### src/rtl/tinybf_pkg.sv
// Shared encodings for the tape access path: core command opcodes and
// the access controller's sequencer states.
package tinybf_pkg;

    typedef enum logic [2:0] {
        OP_PTR_INC  = 3'd0,
        OP_PTR_DEC  = 3'd1,
        OP_CELL_INC = 3'd2,
        OP_CELL_DEC = 3'd3,
        OP_CELL_WR  = 3'd4,
        OP_CELL_RD  = 3'd5,
        OP_NOP      = 3'd6
    } op_e;

    typedef enum logic [2:0] {
        ST_IDLE = 3'd0,
        ST_RD   = 3'd1,
        ST_MOD  = 3'd2,
        ST_WR   = 3'd3,
        ST_DRD  = 3'd4,
        ST_DCAP = 3'd5
    } state_e;

    // Ops that need a read of the current cell before responding.
    function automatic logic needs_read(input logic [2:0] op);
        return (op == OP_CELL_INC) || (op == OP_CELL_DEC) || (op == OP_CELL_RD);
    endfunction

endpackage

### src/rtl/tape_rr_arbiter.sv
// Two-requester round-robin arbiter. Requester 0 is the core, requester 1 the
// debug port; on contention the one not granted last wins.
module tape_rr_arbiter (
    input  logic       clk_i,
    input  logic       rst_i,
    input  logic [1:0] req,
    input  logic       enable,
    output logic [1:0] gnt
);

    // 1 means the debug requester held the most recent grant.
    logic last_gnt_q;

    always_comb begin
        gnt = 2'b00;
        if (enable) begin
            gnt[0] = req[0] & (~req[1] | last_gnt_q);
            gnt[1] = req[1] & (~req[0] | ~last_gnt_q);
        end
    end

    always_ff @(posedge clk_i or negedge rst_i) begin
        if (!rst_i) begin
            last_gnt_q <= 1'b1;
        end else if (gnt[0]) begin
            last_gnt_q <= 1'b0;
        end else if (gnt[1]) begin
            last_gnt_q <= 1'b1;
        end
    end

endmodule

### src/rtl/tape_access_ctrl.sv
// Tape access sequencer: owns the data pointer, turns core tape commands into
// timed accesses on a 1-cycle-latency memory, and shares it with a debug reader.
module tape_access_ctrl
    import tinybf_pkg::*;
#(
    parameter int CELL_W = 8,
    parameter int DEPTH  = 16,
    localparam int AW    = $clog2(DEPTH)
) (
    input  logic              clk_i,
    input  logic              rst_i,
    // Handshake: a command/debug request transfers on the rising edge where
    // valid (or req) and ready (or gnt) are both high; ready/gnt are only
    // offered in IDLE and never depend on anything but state and requests.
    input  logic              cmd_valid_i,
    output logic              cmd_ready_o,
    input  logic [2:0]        cmd_op_i,
    input  logic [CELL_W-1:0] cmd_data_i,
    output logic              rsp_valid_o,
    output logic [CELL_W-1:0] rsp_data_o,
    output logic              rsp_zero_o,
    output logic [AW-1:0]     ptr_o,
    input  logic              dbg_req_i,
    input  logic [AW-1:0]     dbg_addr_i,
    output logic              dbg_gnt_o,
    output logic              dbg_valid_o,
    output logic [CELL_W-1:0] dbg_data_o,
    output logic              mem_ren_o,
    output logic [AW-1:0]     mem_raddr_o,
    input  logic [CELL_W-1:0] mem_rdata_i,
    output logic              mem_wen_o,
    output logic [AW-1:0]     mem_waddr_o,
    output logic [CELL_W-1:0] mem_wdata_o,
    output state_e            state_o
);

    state_e            state_q, state_d;
    logic [AW-1:0]     ptr_q;
    logic [2:0]        op_q;
    logic [CELL_W-1:0] data_q;
    logic [AW-1:0]     dbg_addr_q;
    logic              rsp_valid_q;
    logic [CELL_W-1:0] rsp_data_q;
    logic              dbg_valid_q;
    logic [CELL_W-1:0] dbg_data_q;
    logic [CELL_W-1:0] new_val;
    logic [1:0]        gnt;
    logic              core_gnt;
    logic              dbg_gnt;

    tape_rr_arbiter u_arb (
        .clk_i  (clk_i),
        .rst_i  (rst_i),
        .req    ({dbg_req_i, cmd_valid_i}),
        .enable (state_q == ST_IDLE),
        .gnt    (gnt)
    );

    assign core_gnt    = gnt[0];
    assign dbg_gnt     = gnt[1];
    assign cmd_ready_o = core_gnt;
    assign dbg_gnt_o   = dbg_gnt;
    assign rsp_valid_o = rsp_valid_q;
    assign rsp_data_o  = rsp_data_q;
    assign rsp_zero_o  = (rsp_data_q == '0);
    assign ptr_o       = ptr_q;
    assign dbg_valid_o = dbg_valid_q;
    assign dbg_data_o  = dbg_data_q;
    assign state_o     = state_q;

    always_comb begin
        new_val = mem_rdata_i;
        if (op_q == OP_CELL_INC) begin
            new_val = mem_rdata_i + CELL_W'(1);
        end else if (op_q == OP_CELL_DEC) begin
            new_val = mem_rdata_i - CELL_W'(1);
        end
    end

    always_comb begin
        state_d     = state_q;
        mem_ren_o   = 1'b0;
        mem_raddr_o = '0;
        mem_wen_o   = 1'b0;
        mem_waddr_o = '0;
        mem_wdata_o = '0;
        case (state_q)
            ST_IDLE: begin
                if (core_gnt) begin
                    if (needs_read(cmd_op_i)) begin
                        state_d = ST_RD;
                    end else if (cmd_op_i == OP_CELL_WR) begin
                        state_d = ST_WR;
                    end
                end else if (dbg_gnt) begin
                    state_d = ST_DRD;
                end
            end
            ST_RD: begin
                mem_ren_o   = 1'b1;
                mem_raddr_o = ptr_q;
                state_d     = ST_MOD;
            end
            ST_MOD: begin
                // CELL_RD only reports the cell, no write-back.
                if (op_q != OP_CELL_RD) begin
                    mem_wen_o   = 1'b1;
                    mem_waddr_o = ptr_q;
                    mem_wdata_o = new_val;
                end
                state_d = ST_IDLE;
            end
            ST_WR: begin
                mem_wen_o   = 1'b1;
                mem_waddr_o = ptr_q;
                mem_wdata_o = data_q;
                state_d     = ST_IDLE;
            end
            ST_DRD: begin
                mem_ren_o   = 1'b1;
                mem_raddr_o = dbg_addr_q;
                state_d     = ST_DCAP;
            end
            ST_DCAP: begin
                state_d = ST_IDLE;
            end
            default: begin
                state_d = ST_IDLE;
            end
        endcase
    end

    always_ff @(posedge clk_i or negedge rst_i) begin
        if (!rst_i) begin
            state_q     <= ST_IDLE;
            ptr_q       <= '0;
            op_q        <= OP_NOP;
            data_q      <= '0;
            dbg_addr_q  <= '0;
            rsp_valid_q <= 1'b0;
            rsp_data_q  <= '0;
            dbg_valid_q <= 1'b0;
            dbg_data_q  <= '0;
        end else begin
            state_q     <= state_d;
            rsp_valid_q <= 1'b0;
            dbg_valid_q <= 1'b0;
            if (core_gnt) begin
                op_q   <= cmd_op_i;
                data_q <= cmd_data_i;
                case (cmd_op_i)
                    OP_PTR_INC: begin
                        ptr_q       <= ptr_q + AW'(1);
                        rsp_valid_q <= 1'b1;
                    end
                    OP_PTR_DEC: begin
                        ptr_q       <= ptr_q - AW'(1);
                        rsp_valid_q <= 1'b1;
                    end
                    OP_CELL_INC, OP_CELL_DEC, OP_CELL_WR, OP_CELL_RD: begin
                        rsp_valid_q <= 1'b0;
                    end
                    default: begin
                        rsp_valid_q <= 1'b1;
                    end
                endcase
            end
            if (dbg_gnt) begin
                dbg_addr_q <= dbg_addr_i;
            end
            case (state_q)
                ST_MOD: begin
                    rsp_valid_q <= 1'b1;
                    rsp_data_q  <= new_val;
                end
                ST_WR: begin
                    rsp_valid_q <= 1'b1;
                    rsp_data_q  <= data_q;
                end
                ST_DCAP: begin
                    dbg_valid_q <= 1'b1;
                    dbg_data_q  <= mem_rdata_i;
                end
                default: begin
                end
            endcase
        end
    end

endmodule

### config.mk
export PLATFORM = asap7
export DESIGN_NAME = tape_access_ctrl
export DESIGN_NICKNAME = d
export VERILOG_FILES = /design/src/rtl/tinybf_pkg.sv /design/src/rtl/tape_rr_arbiter.sv /design/src/rtl/tape_access_ctrl.sv
export SDC_FILE = /design/constraint.sdc
export NUM_CORES = 1
export LEC_CHECK = 0
export BUFFER_PORTS_ARGS = -buffer_cell BUFx2_ASAP7_75t_R
export CAP_MARGIN = 20
export CORE_ASPECT_RATIO = 1.75
export CORE_MARGIN = 1
export CORE_UTILIZATION = 40
export CORNER = TC
export CTS_BUF_LIST = BUFx2_ASAP7_75t_R BUFx4_ASAP7_75t_R BUFx8_ASAP7_75t_R
export DETAILED_ROUTE_END_ITERATION = 10
export PLACE_DENSITY_LB_ADDON = 0.15
export SYNTH_ARGS = -nofsm -noshare
export SYNTH_HDL_FRONTEND = slang
export SYNTH_SLANG_ARGS = --single-unit
### constraint.sdc
# times in ps, capacitances in fF
create_clock -name clk_i -period 560 [get_ports clk_i]
set_input_delay 56 -clock clk_i [delete_from_list [all_inputs] [get_ports clk_i]]
set_output_delay 56 -clock clk_i [all_outputs]
set_load 0.5 [all_outputs]
### asap7_excerpts/config.mk
# Excerpt of asap7/config.mk
# A value set with ?= is a default, which the design's own settings replace.
export DONT_USE_CELLS          = *x1p*_ASAP7* *xp*_ASAP7*
export DONT_USE_CELLS          += SDF* ICG*
export IO_PLACER_H             ?= M4
export IO_PLACER_V             ?= M5
export MIN_ROUTING_LAYER       ?= M2
export MIN_CLK_ROUTING_LAYER   ?= M4
export MAX_ROUTING_LAYER       ?= M7
### asap7_excerpts/tech.lef
# Excerpt of asap7/lef/asap7_tech_1x_201209.lef
LAYER M2
  TYPE ROUTING ;
  DIRECTION HORIZONTAL ;
  WIDTH 0.018 ;
  PITCH 0.045 0.036 ;
END M2
LAYER M3
  TYPE ROUTING ;
  DIRECTION VERTICAL ;
  PITCH 0.036 ;
  WIDTH 0.018 ;
END M3
LAYER M4
  TYPE ROUTING ;
  DIRECTION HORIZONTAL ;
  PITCH 0.048 ;
  WIDTH 0.024 ;
END M4
LAYER M5
  TYPE ROUTING ;
  DIRECTION VERTICAL ;
  PITCH 0.048 ;
  WIDTH 0.024 ;
END M5
LAYER M6
  TYPE ROUTING ;
  DIRECTION HORIZONTAL ;
  PITCH 0.064 ;
  WIDTH 0.032 ;
END M6
LAYER M7
  TYPE ROUTING ;
  DIRECTION VERTICAL ;
  PITCH 0.064 ;
  WIDTH 0.032 ;
  TYPE ROUTING ;
  DIRECTION VERTICAL ;
END M7
# Excerpt of asap7/lef/asap7sc7p5t_28_R_1x_220121a.lef
SITE asap7sc7p5t
  CLASS CORE ;
  SIZE 0.054 BY 0.270 ;
END asap7sc7p5t
### asap7_excerpts/setRC.tcl
# Excerpt of asap7/setRC.tcl
# kohm/um and fF/um, for estimates until the routed wires are extracted.
set_layer_rc -layer M2 -resistance 4.62311E-02 -capacitance 1.84542E-01
set_layer_rc -layer M3 -resistance 3.63251E-02 -capacitance 1.53955E-01
set_layer_rc -layer M4 -resistance 2.03083E-02 -capacitance 1.89434E-01
set_layer_rc -layer M5 -resistance 1.93005E-02 -capacitance 1.71593E-01
set_layer_rc -layer M6 -resistance 1.18619E-02 -capacitance 1.76146E-01
set_layer_rc -layer M7 -resistance 1.25311E-02 -capacitance 1.47030E-01
set_wire_rc -signal -resistance 3.23151E-02 -capacitance 1.73323E-01
set_wire_rc -clock -resistance 5.13971E-02 -capacitance 1.44549E-01
### asap7_excerpts/cells.lib
/* Parts of the Liberty data used for synthesis and timing (excerpt, values as in the source). It
   holds, for a selection of cell families, the type with the most instances after synthesis (run
   1). Some cells of the worst setup path after layout (run 1) are included. Delay tables are given
   for some arcs of that path, cut to the rows and columns near its slews and loads. All files have
   the units and conditions of the first. Other cells, attributes and tables are omitted. */
/* asap7/lib/NLDM/asap7sc7p5t_AO_RVT_TT_nldm_211120.lib.gz */
library (asap7sc7p5t_AO_RVT_TT_nldm_211120) {
  delay_model : table_lookup;
  capacitive_load_unit (1,ff);
  leakage_power_unit : "1pW";
  time_unit : "1ps";
  voltage_unit : "1V";
  input_threshold_pct_fall : 50;
  input_threshold_pct_rise : 50;
  nom_temperature : 25;
  nom_voltage : 0.7;
  output_threshold_pct_fall : 50;
  output_threshold_pct_rise : 50;
  slew_lower_threshold_pct_fall : 10;
  slew_lower_threshold_pct_rise : 10;
  slew_upper_threshold_pct_fall : 90;
  slew_upper_threshold_pct_rise : 90;
  operating_conditions (PVT_0P7V_25C) {
    process : 1;
    temperature : 25;
    voltage : 0.7;
  }
  cell (AO21x1_ASAP7_75t_R) {
    area : 0.08748;
    leakage_power () {
      value : 121.333;
    }
    pin (Y) {
      direction : output;
      function : "(A1 * A2) + (B)";
    }
    pin (A1) {
      direction : input;
      capacitance : 0.556025;
    }
    pin (A2) {
      direction : input;
      capacitance : 0.57002;
    }
    pin (B) {
      direction : input;
      capacitance : 0.570737;
    }
  }
}
/* asap7/lib/NLDM/asap7sc7p5t_INVBUF_RVT_TT_nldm_220122.lib.gz */
library (asap7sc7p5t_INVBUF_RVT_TT_nldm_211120) {
  lu_table_template (delay_template_7x7_x1) {
    variable_1 : input_net_transition;
    variable_2 : total_output_net_capacitance;
  }
  cell (BUFx2_ASAP7_75t_R) {
    area : 0.0729;
    pin (Y) {
      direction : output;
      function : "A";
      timing () {
        related_pin : "A";
        timing_sense : positive_unate;
        timing_type : combinational;
        cell_rise (delay_template_7x7_x1) {
          index_1 ("40, 80, 160");
          index_2 ("1.44, 2.88");
          values ( \
            "27.6291, 31.04", \
            "34.9755, 38.488", \
            "44.65, 48.4698" \
          );
        }
      }
    }
    pin (A) {
      direction : input;
      capacitance : 0.534279;
    }
  }
  cell (INVx1_ASAP7_75t_R) {
    area : 0.04374;
    leakage_power () {
      value : 51.1588;
    }
    pin (Y) {
      direction : output;
      function : "!A";
    }
    pin (A) {
      direction : input;
      capacitance : 0.619928;
    }
  }
  cell (INVx2_ASAP7_75t_R) {
    area : 0.05832;
    pin (Y) {
      direction : output;
      function : "!A";
      timing () {
        related_pin : "A";
        timing_sense : negative_unate;
        timing_type : combinational;
        cell_fall (delay_template_7x7_x1) {
          index_1 ("80, 160, 320");
          index_2 ("5.76, 11.52, 23.04");
          values ( \
            "32.6405, 46.77, 67.9027", \
            "43.4081, 62.7872, 91.71", \
            "57.5861, 84.5454, 124.127" \
          );
        }
      }
    }
    pin (A) {
      direction : input;
      capacitance : 1.19281;
    }
  }
}
/* asap7/lib/NLDM/asap7sc7p5t_SEQ_RVT_TT_nldm_220123.lib */
library (asap7sc7p5t_SEQ_RVT_TT_nldm_220123) {
  lu_table_template (delay_template_7x7) {
    variable_1 : input_net_transition;
    variable_2 : total_output_net_capacitance;
  }
  cell (DFFASRHQNx1_ASAP7_75t_R) {
    area : 0.37908;
    leakage_power () {
      value : 288.555;
    }
    pin (QN) {
      direction : output;
      function : "IQN";
      timing () {
        related_pin : "CLK";
        timing_sense : non_unate;
        timing_type : rising_edge;
        cell_rise (delay_template_7x7) {
          index_1 ("20, 40");
          index_2 ("5.76, 11.52, 23.04");
          values ( \
            "84.197, 108.496, 154.343", \
            "89.7751, 114.05, 160.054" \
          );
        }
      }
    }
    pin (CLK) {
      direction : input;
      capacitance : 0.462899;
    }
    pin (D) {
      direction : input;
      capacitance : 0.561679;
    }
    pin (RESETN) {
      direction : input;
      capacitance : 0.73979;
    }
    pin (SETN) {
      direction : input;
      capacitance : 1.07945;
    }
    ff (IQN,IQNN) {
      clear : "!SETN";
      clocked_on : "CLK";
      next_state : "!D";
      preset : "!RESETN";
    }
  }
}
/* asap7/lib/NLDM/asap7sc7p5t_SIMPLE_RVT_TT_nldm_211120.lib.gz */
library (asap7sc7p5t_SIMPLE_RVT_TT_nldm_211120) {
  lu_table_template (delay_template_7x7_x1) {
    variable_1 : input_net_transition;
    variable_2 : total_output_net_capacitance;
  }
  cell (NOR2x1_ASAP7_75t_R) {
    area : 0.08748;
    leakage_power () {
      value : 82.0628;
    }
    pin (Y) {
      direction : output;
      function : "(!A * !B)";
    }
    pin (A) {
      direction : input;
      capacitance : 1.00136;
    }
    pin (B) {
      direction : input;
      capacitance : 1.01718;
    }
  }
  cell (NOR2x2_ASAP7_75t_R) {
    area : 0.1458;
    pin (Y) {
      direction : output;
      function : "(!A * !B)";
      timing () {
        related_pin : "B";
        timing_sense : negative_unate;
        timing_type : combinational;
        cell_rise (delay_template_7x7_x1) {
          index_1 ("20, 40");
          index_2 ("23.04, 46.08, 92.16");
          values ( \
            "55.6265, 100.49, 190.381", \
            "62.1807, 107.256, 196.874" \
          );
        }
      }
    }
    pin (A) {
      direction : input;
      capacitance : 1.93079;
    }
    pin (B) {
      direction : input;
      capacitance : 2.05083;
    }
  }
  cell (OR3x2_ASAP7_75t_R) {
    area : 0.10206;
    pin (Y) {
      direction : output;
      function : "(A) + (B) + (C)";
      timing () {
        related_pin : "A";
        timing_sense : positive_unate;
        timing_type : combinational;
        cell_fall (delay_template_7x7_x1) {
          index_1 ("20, 40, 80");
          index_2 ("2.88, 5.76, 11.52");
          values ( \
            "40.5017, 47.1283, 58.1856", \
            "46.6006, 53.2146, 64.2504", \
            "56.7362, 63.5344, 74.794" \
          );
        }
      }
    }
    pin (A) {
      direction : input;
      capacitance : 0.59146;
    }
    pin (B) {
      direction : input;
      capacitance : 0.551112;
    }
    pin (C) {
      direction : input;
      capacitance : 0.58047;
    }
  }
}
After elaboration in Yosys (flattened, before gate mapping)
Index checks and enable logic that the tools add are counted.
{ "op_classes": {"n_addsub": 4, "eq_ne": 15, "mux": 24, "bitwise": 7, "n_reduce_logical": 13} }
{ "ops": {"columns": ["op", "count"], "rows": [
  ["one-hot mux 8 bit (2 select lines)", 2],
  ["two-way mux 8 bit", 3],
  ["one-hot mux 4 bit (2 select lines)", 3],
  ["== test 3 x 2 -> 1 bit (second input constant)", 6],
  ["== test 3 bit (second input constant)", 4],
  ["two-way mux 3 bit", 4],
  ["one-hot mux 3 bit (3 select lines)", 1],
  ["adder 8 x 1 -> 8 bit (second input constant)", 1],
  ["zero test 8 bit", 1],
  ["two-way mux 1 bit", 8],
  ["subtractor 8 x 1 -> 8 bit (second input constant)", 1],
  ["== test 3 x 1 -> 1 bit (second input constant)", 2],
  ["zero test 3 bit", 2],
  ["!= test 3 bit (second input constant)", 2],
  ["nonzero test 2 bit", 3],
  ["adder 4 x 1 -> 4 bit (second input constant)", 1],
  ["two-way mux 4 bit", 1],
  ["!= test 4 bit (second input constant)", 1],
  ["AND reduction 2 bit", 2],
  ["OR reduction 2 bit", 2],
  ["OR reduction 4 bit", 1],
  ["subtractor 4 x 1 -> 4 bit (second input constant)", 1],
  ["inverter 1 bit", 3],
  ["bitwise AND 1 bit", 2],
  ["4 further kinds", 6]
]} }
{ "word_totals": {"ff_bits": 41, "in_bits": 27, "out_inout_bits": 46, "elab_cells": 73} }

Depth between registers and ports, before layout
Gate-level depths: netlist (run 1).
{ "depth": {"depth_word": 7, "ltp_mapped": 8, "ltp_nobuf": 8} }

Hierarchy
Synthesis (run 1) repeated with hierarchy kept, for this count alone.
{ "hier_totals": {"hier_cells": 261, "hier_area_um2": 36.042} }
{ "modules_own_cells": {"columns": ["module", "instances", "cells_each", "area_per_inst_um2", "seq_area_each_um2"], "rows": [
  ["tape_access_ctrl", 1, 252, 34.977, 15.163],
  ["tape_rr_arbiter", 1, 9, 1.064, 0.379]
]} }

Least setup slack after synthesis (run 1)
No wires, ideal clock.
{ "synth_path": {"path_kind": "reg2out", "start": "register op_q[0]", "end": "output mem_wdata_o[7]", "t_arrival_ps": 236.3, "t_required_ps": 504.0, "slack_ps": 267.7, "stages_incl_launch_ff": 6, "path_buffers": 0, "path_cell_list": "DFFASRHQNx1 > INVx1 > AND5x1 > AO32x1 > XNOR2x2 > OAI22x1"} }
{ "synth_between": {"elab_chain_len": 5, "elab_cells_between_ends": 7, "cone_classes": "eq/ne (3); mux (4)"} }
{ "synth_lines": {"columns": ["item", "line", "source"], "rows": [
  ["from (decl)", "tape_access_ctrl.sv:39", "logic [2:0] op_q;"],
  ["from (signal assigned)", "tape_access_ctrl.sv:149", "op_q <= cmd_op_i;"],
  ["== test 3 x 2 -> 1 bit", "tape_access_ctrl.sv:75", "end else if (op_q == OP_CELL_DEC) begin"],
  ["two-way mux 8 bit", "tape_access_ctrl.sv:75", null],
  ["two-way mux 8 bit", "tape_access_ctrl.sv:73", "if (op_q == OP_CELL_INC) begin"],
  ["two-way mux 8 bit (*)", "tape_access_ctrl.sv:106", "if (op_q != OP_CELL_RD) begin"],
  ["one-hot mux 8 bit (2 select lines) (*)", "tape_access_ctrl.sv:87", "case (state_q)"],
  ["to (decl)", "tape_access_ctrl.sv:33", "output logic [CELL_W-1:0] mem_wdata_o,"]
]} }
Mark *: on every way between the ends. The rest lies on a longest branch, timed or not.

Worst setup path in the final report (run 1)
{ "layout_path": {"start": "register state_q[0] (netlist: state_o[0])", "end": "output cmd_ready_o"} }
{ "layout_between": {"elab_chain_len": 2} }
{ "layout_lines": {"columns": ["item", "line", "source"], "rows": [
  ["from (decl)", "tape_access_ctrl.sv:37", "state_e state_q, state_d;"],
  ["from (signal assigned)", "tape_access_ctrl.sv:145", "state_q <= state_d;"],
  ["zero test 3 bit", "tape_access_ctrl.sv:55", ".enable (state_q == ST_IDLE),"],
  ["two-way mux 2 bit", "tape_rr_arbiter.sv:16", "if (enable) begin"],
  ["to (decl)", "tape_access_ctrl.sv:16", "output logic cmd_ready_o,"]
]} }
No other way between the ends.

The excerpt's cells in the synthesized netlist (run 1)
{ "synth_cells_by_type": {"columns": ["cell_type", "count", "area_um2"], "rows": [
  ["DFFASRHQNx1", 41, 15.542],
  ["INVx1", 32, 1.400],
  ["NOR2x1", 29, 2.537],
  ["AO21x1", 24, 2.100],
  ["BUFx2", 7, 0.510],
  ["INVx2", 2, 0.117],
  ["NOR2x2", 1, 0.146],
  ["OR3x2", 1, 0.102],
  ["types not in the excerpt (30)", 128, 14.697],
  ["all cells", 265, 37.150]
]} }

Cell delays on the worst setup path of the routed design (run 1)
Extracted parasitics: loads include the wires, and delays are computed at the effective capacitance, not at the whole load.
{ "layout_path_start": {"path_kind": "reg2out", "launch_clk_at_ps": 57.2} }
{ "layout_arcs": {"columns": ["cell_type", "pins", "edge_in_out", "wire_delay_in_ps", "input_slew_ps", "load_cap_fF", "cell_delay_ps", "t_out_ps"], "rows": [
  ["DFFASRHQNx1", "CLK to QN", "rise to rise", 0.0, 25.2, 11.23, 108.1, 165.3],
  ["INVx2", "A to Y", "rise to fall", 0.3, 113.2, 12.75, 55.4, 220.9],
  ["OR3x2", "A to Y", "fall to fall", 1.9, 69.5, 3.32, 55.0, 277.8],
  ["NOR2x2", "B to Y", "fall to rise", 0.2, 22.5, 24.17, 55.6, 333.7],
  ["BUFx2", "A to Y", "rise to rise", 6.9, 118.6, 0.70, 37.8, 378.4]
]} }
{ "layout_path_end": {"t_arrival_ps": 378.4, "t_required_ps": 504.0, "slack_ps": 125.6} }

==> reports/qor.yml, run 1 <==
status: "finished, final reports clean"
ir_worst_vdd_mv: 1.79
post-cts-setup-buffers: 0
tightest_slew_ps: 190
arrival_ps: 378
cts_buffer_depth: 2
syn_avg_cell_area_um2: 0.140
io_buffers: 72
cts_tree: "done"
syn_area_um2: 37.2
setup-tns-final_ps: 0
ant_nets: 0
min_period_over_period: 0.776
sequentialPowerShare: 0.405
path_delay_family: "simple AND/OR/NAND/NOR gates"
critPathMaxStageDelay_ps: 108
rsz0062_at_grt: "no"
rows: 46
power_density_mw_per_mm2: 10600
cp_slowest_cell: "DFFASRHQNx1"
grt_usage: 0.0742
dieArea_um2: 137
period_minus_slack_ps: 434
cts_resized: 0
die_h_um: 14.7
async_reset_ff_frac: 1.00
layout_common_cells: "72 x BUFx2, 41 x DFFASRHQNx1, 41 x TIEHIx1"
grt_pass1_vias: 2586
cts_root_buf: "BUFx4"
finalPower_mw: 0.489
core-area_um2: 89.9
synth_area_leaders: "DFFASRHQNx1 42%, NOR2x1 6.8%, AO21x1 5.7%"
n_antenna_cell: 0
start_util: 0.413
final_cell_count_no_fill: 464
worst_slack_ps: 126
clock_sinks: 41
drv_slew: 0
power.static_leakage_nw: 30.2
crit_path_start_kind: "register"
gp_congestion: 0.556
dp.cells: 456
fmax_mhz: 2300
grt_overflow: 0
synth_largest_area_cell: "DFFASRHQNx1"
synth_top_area_frac: 0.418
layout.nets: 400
finalHoldViolCount: 0
vias_per_cell: 5.78
cts_made_buffers: 5
synth_seq_cells: 41
clkLatencyLatePin_ps: 57
crit_path_end_kind: "primary output"
yosysUniqueCellTypes: 38
grt_max_degree: 42
die_w_um: 9.28
wirelength_um: 801
switching_power_mw: 0.193
drc: 0
p_comb_frac: 0.486
io_pins: 73
htree_levels: 2
skew_ps: 3.61
cp_max_fo: 28
vias: 2680
path_buf_inv: 2
crit_path_cell_trace: "INVx2, OR3x2, NOR2x2, BUFx2"
p_clk_frac: 0.109
whs_ps: 16.0
crit_required_ps: 504
yosysWarnings: 1
final_common_cell: "BUFx2"
first_pass_iters: 3
swShare: 0.395
setup_violations: 0
cts_hold_buffers: 0
area_growth_pct: 24.5
intPower_mw: 0.296
timing.max_cap.violations: 0
setup.worst_path.class: "reg2out"
slew_headroom: 0.407
drt_iter0_markers: 42
synthCells: 265
synth_ff_type: "DFFASRHQNx1"
min_path_type: "in2reg"
synth-seq-area-share: 0.418
dpl_worst_slack_ps: 190
wl_per_cell_um: 1.73
drive_above_1_share: 0.341
clk_pin_slew_ps: 25
grt_pass1_wl_mm: 1.26
post-dp-hpwl_um: 639
[layout make-up]
cell class	count	area, µm²
fill	521	43.6
multi-input combinational	174	18.4
sequential	41	15.5
timing repair buffer	72	5.25
tap	92	2.68
tie	41	1.79
inverter	36	1.74
clock buffer	6	0.685
clock inverter	2	0.160
[logic make-up after synthesis]
family	Yosys count	share of synthesized area
simple gates	92	0.226
compound gates	67	0.201
buf+inv	49	0.0856
flops	41	0.418
xor+xnor	13	0.0569
fa+ha+maj	2	0.0110
other cells	1	0.00118
[power by group through the flow]
stage / sequential, mW / combinational [mW] / clock, mW
floorplan: 0.183 / 0.201 / 0
global placement: 0.201 / 0.239 / 0
detailed placement: 0.202 / 0.239 / 0
CTS: 0.199 / 0.240 / 0.0541
global route: 0.202 / 0.252 / 0.0565
finish: 0.198 / 0.238 / 0.0532
[cell usage after synthesis, types with 2 or more instances]
master and number:
AND2x2 11, AND3x1 20, AND3x2 2, AND4x1 5, AND5x1 2, AO21x1 24, AO21x2 6, AOI21x1 9
BUFx12f 2, BUFx2 7, BUFx3 3, DFFASRHQNx1 41, FAx1 2, INVx1 32, INVx2 2, NAND2x1 12
NOR2x1 29, OA211x2 5, OA21x2 4, OAI21x1 2, OAI22x1 12, OR3x1 6, OR4x1 2, XNOR2x1 2
XNOR2x2 9, XOR2x2 2
[layer usage]
metal / up-vias / share of wire / global-route usage / wire length [µm]
M1: 1049 / - / - / -
M2: 1463 / 0.33 / 0.129 / 262
M3: 126 / 0.55 / 0.170 / 440
M4: 42 / 0.076 / 0.0291 / 61
M5: 0 / 0.045 / 0.0310 / 36
M6: 0 / 0 / 0 / 0
M7: - / 0 / 0 / 0
[path summary, 6_finish.rpt]
kind | from | to | slack, ps | cells past startpoint
max | state_o[0] | cmd_ready_o | 126 | 4
min | dbg_addr_i[3] | dbg_addr_q[3] | 16 | 2
max reg2reg | state_o[0] | ptr_o[3] | 191 | 5
min reg2reg | dbg_data_o[1] | dbg_data_o[1] | 72 | 2
max in group asynchronous | rst_i | op_q[2] | 455 | 1
min in group asynchronous | rst_i | data_q[4] | 30 | 1
[per-stage QoR]
stage          utilization  area [µm²]
4_1_cts              0.514        46.2
6_report             0.514        46.2
5_1_grt              0.514        46.2
3_3_place_gp         0.505        45.4
3_5_place_dp         0.505        45.4
2_1_floorplan            -        38.9
[registers in the layout, indices dropped and copies added, names as in the netlist]
| name | count |
|---|---|
| data_q | 8 |
| dbg_data_o | 8 |
| rsp_data_o | 8 |
| dbg_addr_q | 4 |
| ptr_o | 4 |
| op_q | 3 |
| state_o | 3 |
| dbg_valid_o | 1 |
| rsp_valid_o | 1 |
| u_arb.last_gnt_q | 1 |
Power figures use the tool's default switching activity.
==> run 2, diff against run 1 <==
--- a/config.mk
+++ b/config.mk
@@ -5,6 +5,7 @@
 export SDC_FILE = /design/constraint.sdc
 export NUM_CORES = 1
 export LEC_CHECK = 0
+export ABC_AREA = 1
 export BUFFER_PORTS_ARGS = -buffer_cell BUFx2_ASAP7_75t_R
 export CAP_MARGIN = 20
 export CORE_ASPECT_RATIO = 1.75
==> constraint.sdc (replaced) <==
# times in ps, capacitances in fF
create_clock -name clk_i -period 399 [get_ports clk_i]
set_input_delay 39.9 -clock clk_i [delete_from_list [all_inputs] [get_ports clk_i]]
set_output_delay 39.9 -clock clk_i [all_outputs]
set_load 0.5 [all_outputs]
==> reports/qor.yml, run 2 <==
skew_ps: 3.79
area_growth_pct: 25.0
wirelength_um: 791
slew_headroom: 0.532
clk_pin_slew_ps: 26
cts_buffer_depth: 2
min_period_over_period: 0.928
synth_largest_area_cell: "DFFASRHQNx1"
synth_most_common_cell: "INVx1"
cts_root_buf: "BUFx4"
post-cts-setup-buffers: 0
drc: 0
synth-seq-area-share: 0.408
synthCells: 294
syn_avg_cell_area_um2: 0.130
wl_per_cell_um: 1.59
path_delay_family: "flip-flops"
crit_path_start_kind: "register"
setup-tns-final_ps: 0
rows: 47
syn_area_um2: 38.1
cts_tree: "done"
n_antenna_cell: 0
clkLatencyLatePin_ps: 58
setup_violations: 0
drt_iter0_markers: 30
grt_pass1_wl_mm: 1.28
clock_sinks: 41
crit_required_ps: 359
grt_max_degree: 25
crit_path_end_kind: "primary output"
cp_max_fo: 10
finalPower_mw: 0.661
die_h_um: 14.9
rsz0062_at_grt: "no"
postLayoutCoreUtil: 0.511
first_pass_iters: 4
dp.cells: 490
vias_per_cell: 5.54
finalHoldViolCount: 0
setup.worst_path.class: "reg2out"
ir_worst_vdd_mv: 2.54
period_minus_slack_ps: 370
synth_area_leaders: "DFFASRHQNx1 41%, NAND2x1 6.9%, AO21x1 6.7%"
ant_nets: 0
yosysUniqueCellTypes: 30
power_density_mw_per_mm2: 13900
io_buffers: 72
htree_levels: 2
layout.nets: 433
seq_area_um2: 15.5
drive_above_1_share: 0.286
io_pins: 73
fmax_mhz: 2700
async_reset_ff_frac: 1.00
cts_made_buffers: 5
synth_ff_type: "DFFASRHQNx1"
path_buf_inv: 3
gp_congestion: 0.570
layout_common_cells: "73 x BUFx2, 55 x INVx1, 41 x DFFASRHQNx1, 41 x TIEHIx1, 30 x NAND2x1"
grt_usage: 0.0727
critPathMostFrequentCell: "NOR2x1"
cp_slowest_cell: "DFFASRHQNx1"
drv_slew: 0
grt_pass1_vias: 2761
final_common_cell: "BUFx2"
status: "finished, final reports clean"
synth_commonest_cells: "55 x INVx1, 41 x DFFASRHQNx1, 30 x NAND2x1, 29 x AO21x1, 28 x NOR2x1"
dieArea_um2: 140
final_cell_count_no_fill: 499
grt_overflow: 0
power.static_leakage_nw: 30.8
vias: 2763
yosysWarnings: 1
crit_path_cell_trace: "INVx2, NOR2x1, INVx1, AO21x1, NOR2x1, BUFx2"
critPathMaxStageDelay_ps: 96
die_w_um: 9.38
cts_resized: 0
nFillCells: 563
tightest_slew_ps: 150
start_util: 0.409
min_path_type: "in2reg"
arrival_ps: 330
synth_seq_cells: 41
post-dp-hpwl_um: 660
timing.max_cap.violations: 0
core-area_um2: 93.2
synth_top_area_frac: 0.408
multi_input_area_um2: 18.5
run 2: cell types whose count changed after synthesis, moves of 5 or more:
cell	previous run	this run
AND2x2	11	2
AO21x1	24	29
AO21x2	6	0
INVx1	32	55
INVx2	2	8
NAND2x1	12	30
OA211x2	5	0
OA21x2	4	13
OAI21x1	2	20
OAI22x1	12	0
XNOR2x2	9	2
run 2: repair_timing:
action / CTS / global route
setup endpoints to repair: 0 / 0
endpoints found under the hold margin: 20 / 0
hold buffers: 1 / 0
run 2: routing by layer:
| metal | vias up | part of all wire | wire length [µm] | track usage |
|---|---|---|---|---|
| M6 | 0 | 0 | 0 | 0 |
| M2 | 1469 | 0.32 | 250 | 0.131 |
| M7 | - | 0 | 0 | 0 |
| M1 | 1104 | - | - | - |
| M5 | 0 | 0.048 | 38 | 0.0295 |
| M4 | 38 | 0.087 | 69 | 0.0282 |
| M3 | 152 | 0.55 | 433 | 0.163 |
run 2: worst register-to-register path, stage delays in order, from the launching register on:
cell         delay (ps)
DFFASRHQNx1          96
AND3x4               53
NAND2x2              37
OR3x1                65
NAND2x1              21
OA21x2               24
run 2: cells by family (layout without fill, tap and decap cells):
group / count (synthesis) / count (layout) / synth area share
xor gates and xnor gates: 8 / 8 / 0.0337
buffers and inverters: 74 / 145 / 0.106
other: 1 / 41 / 0.00115
adders and majority gates: 2 / 2 / 0.0107
AOI/OAI and AO/OA: 75 / 75 / 0.205
and+or+nand+nor: 93 / 93 / 0.236
DFF: 41 / 41 / 0.408
run 2: power by group:
group          switching (mW)  internal [mW]  leakage, nW
registers              0.0459          0.198         6.88
clock network          0.0445         0.0266        0.904
logic                   0.178          0.169         23.0
total                   0.268          0.393         30.8
run 2: through the flow:
| stage | hold WS [ps] | worst slack (ps) | cell area (µm²) |
|---|---|---|---|
| global placement | 61.3 | 93.6 | 46.8 |
| global route | 2.28 | 13.7 | 47.6 |
| CTS | 3.06 | 27.4 | 47.6 |
| floorplan | 13.2 | 139 | 39.8 |
| finish | 3.42 | 28.6 | 47.6 |
| detailed placement | 62.9 | 89.5 | 46.8 |
run 2: path summary, 6_finish.rpt:
kind	slack, ps	from	depth (start not counted)	to
max	29	state_o[2]	6	mem_waddr_o[2]
min	3	mem_rdata_i[7]	2	dbg_data_o[7]
max reg2reg	89	state_o[2]	5	ptr_o[2]
min reg2reg	69	dbg_addr_q[3]	2	dbg_addr_q[3]
max in group asynchronous	302	rst_i	3	dbg_data_o[0]
min in group asynchronous	8	rst_i	2	data_q[3]
run 2: layout make-up:
cell class	count	share of cell area
Clock buffer	5	0.0107
Clock inverter	3	0.00551
Inverter	63	0.0603
Multi-Input combinational cell	178	0.388
Sequential cell	41	0.326
Tap cell	94	0.0576
Tie cell	41	0.0377
Timing Repair Buffer	74	0.114
==> run 3, diff against run 2 <==
--- a/config.mk
+++ b/config.mk
@@ -5,7 +5,6 @@
 export SDC_FILE = /design/constraint.sdc
 export NUM_CORES = 1
 export LEC_CHECK = 0
-export ABC_AREA = 1
 export BUFFER_PORTS_ARGS = -buffer_cell BUFx2_ASAP7_75t_R
 export CAP_MARGIN = 20
 export CORE_ASPECT_RATIO = 1.75
==> reports/qor.yml, run 3 (same netlist as run 1, synthesis figures left out) <==
seq_area_um2: 15.5
dr_wl_m3_um: 471
setup-tns-final_ps: 0
setup_violations: 0
rows: 46
wl_m2_um: 268
arrival_ps: 341
start_util: 0.413
min_period_over_period: 0.953
layout.nets: 410
hp-start: "cmd_data_i[7]"
nFillCells: 541
wl_per_cell_um: 1.76
cts_made_buffers: 5
grt_pass1_wl_mm: 1.30
post-dp-hpwl_um: 669
n_antenna_cell: 0
slew_headroom: 0.397
whs_ps: 2.36
reg2regPathDepth: 5
grt_usage: 0.0760
period_minus_slack_ps: 380
cts_hold_buffers: 0
io_buffers: 72
whs_path_depth: 2
cts_resized: 0
die_h_um: 14.7
wl_m4_um: 56
wirelength_um: 831
drive_above_1_share: 0.357
clkLatencyLatePin_ps: 56
ant_nets: 0
fmax_mhz: 2630
vias: 2744
grt_max_degree: 42
rr_startpoint: "state_o[0]"
finalPower_mw: 0.693
drv_slew: 0
gp_congestion: 0.544
cts_tree: "done"
area_growth_pct: 26.4
power.static_leakage_nw: 31.1
ir_worst_vdd_mv: 3.28
clk_pin_slew_ps: 22
cp_max_fo: 6
dieArea_um2: 137
multi_input_area_um2: 18.4
power_density_mw_per_mm2: 14800
dp.cells: 461
grt_overflow: 0
htree_levels: 2
final_cell_count_no_fill: 473
setup.worst_path.class: "reg2out"
status: "finished, final reports clean"
placed_area_um2: 45.8
finalHoldViolCount: 0
post-cts-setup-buffers: 0
final_area_um2: 46.9
drc: 0
timing.max_cap.violations: 0
grt_pass1_vias: 2605
min_path_type: "in2reg"
vias_per_cell: 5.80
final_common_cell: "BUFx2"
crit_start: "op_q[0]"
cts_root_buf: "BUFx4"
die_w_um: 9.28
io_pins: 73
rsz0062_at_grt: "no"
cts_buffer_depth: 2
crit_path_start_kind: "register"
first_pass_iters: 3
clock_sinks: 41
skew_ps: 3.26
core-area_um2: 89.9
tightest_slew_ps: 193
crit_required_ps: 359
crit_path_end_kind: "primary output"
drt_iter0_markers: 56
layout_common_cells: "78 x BUFx2, 41 x DFFASRHQNx1, 41 x TIEHIx1"
-- run 3: per-layer routing --
layer  global-route usage  share of wire
M2                  0.136           0.32
M7                      0              0
M4                 0.0262          0.067
M6                      0              0
M3                  0.175           0.57
M5                 0.0310          0.043
-- run 3: stage by stage --
step,util,setup WS [ps]
6_report,0.522,18.6
5_1_grt,0.522,9.03
4_1_cts,0.518,18.9
3_5_place_dp,0.510,84.0
3_3_place_gp,0.510,88.1
2_1_floorplan,-,123
-- run 3: cell type report --
class                           instances  share of cell area
Tap cell                               92              0.0571
Tie cell                               41              0.0382
Clock buffer                            7              0.0161
Timing Repair Buffer                   82               0.129
Multi-Input combinational cell        174               0.392
Inverter                               36              0.0370
Sequential cell                        41               0.331
-- run 3: final timing paths --
path | end | slack, ps
hold reg to reg | ptr_o[3] | 73
max in group asynchronous | op_q[2] | 301
hold / removal | data_q[7] | 2
min in group asynchronous | dbg_addr_q[0] | 12
setup / recovery | mem_wdata_o[7] | 19
setup reg to reg | dbg_data_o[3] | 102
-- run 3: worst max-delay path, stage by stage, from the launching register on --
cell and delay (ps):
DFFASRHQNx1 83, INVx1 21, AND5x1 55, AO32x1 44
XNOR2x2 40, OAI22x1 16, BUFx2 25
-- run 3: power breakdown --
| part | leakage (nW) | switching, mW | internal, mW |
|---|---|---|---|
| Sequential | 7.15 | 0.0676 | 0.203 |
| Clock | 0.904 | 0.0368 | 0.0336 |
| Combinational | 23.0 | 0.166 | 0.186 |
| Total | 31.1 | 0.270 | 0.423 |
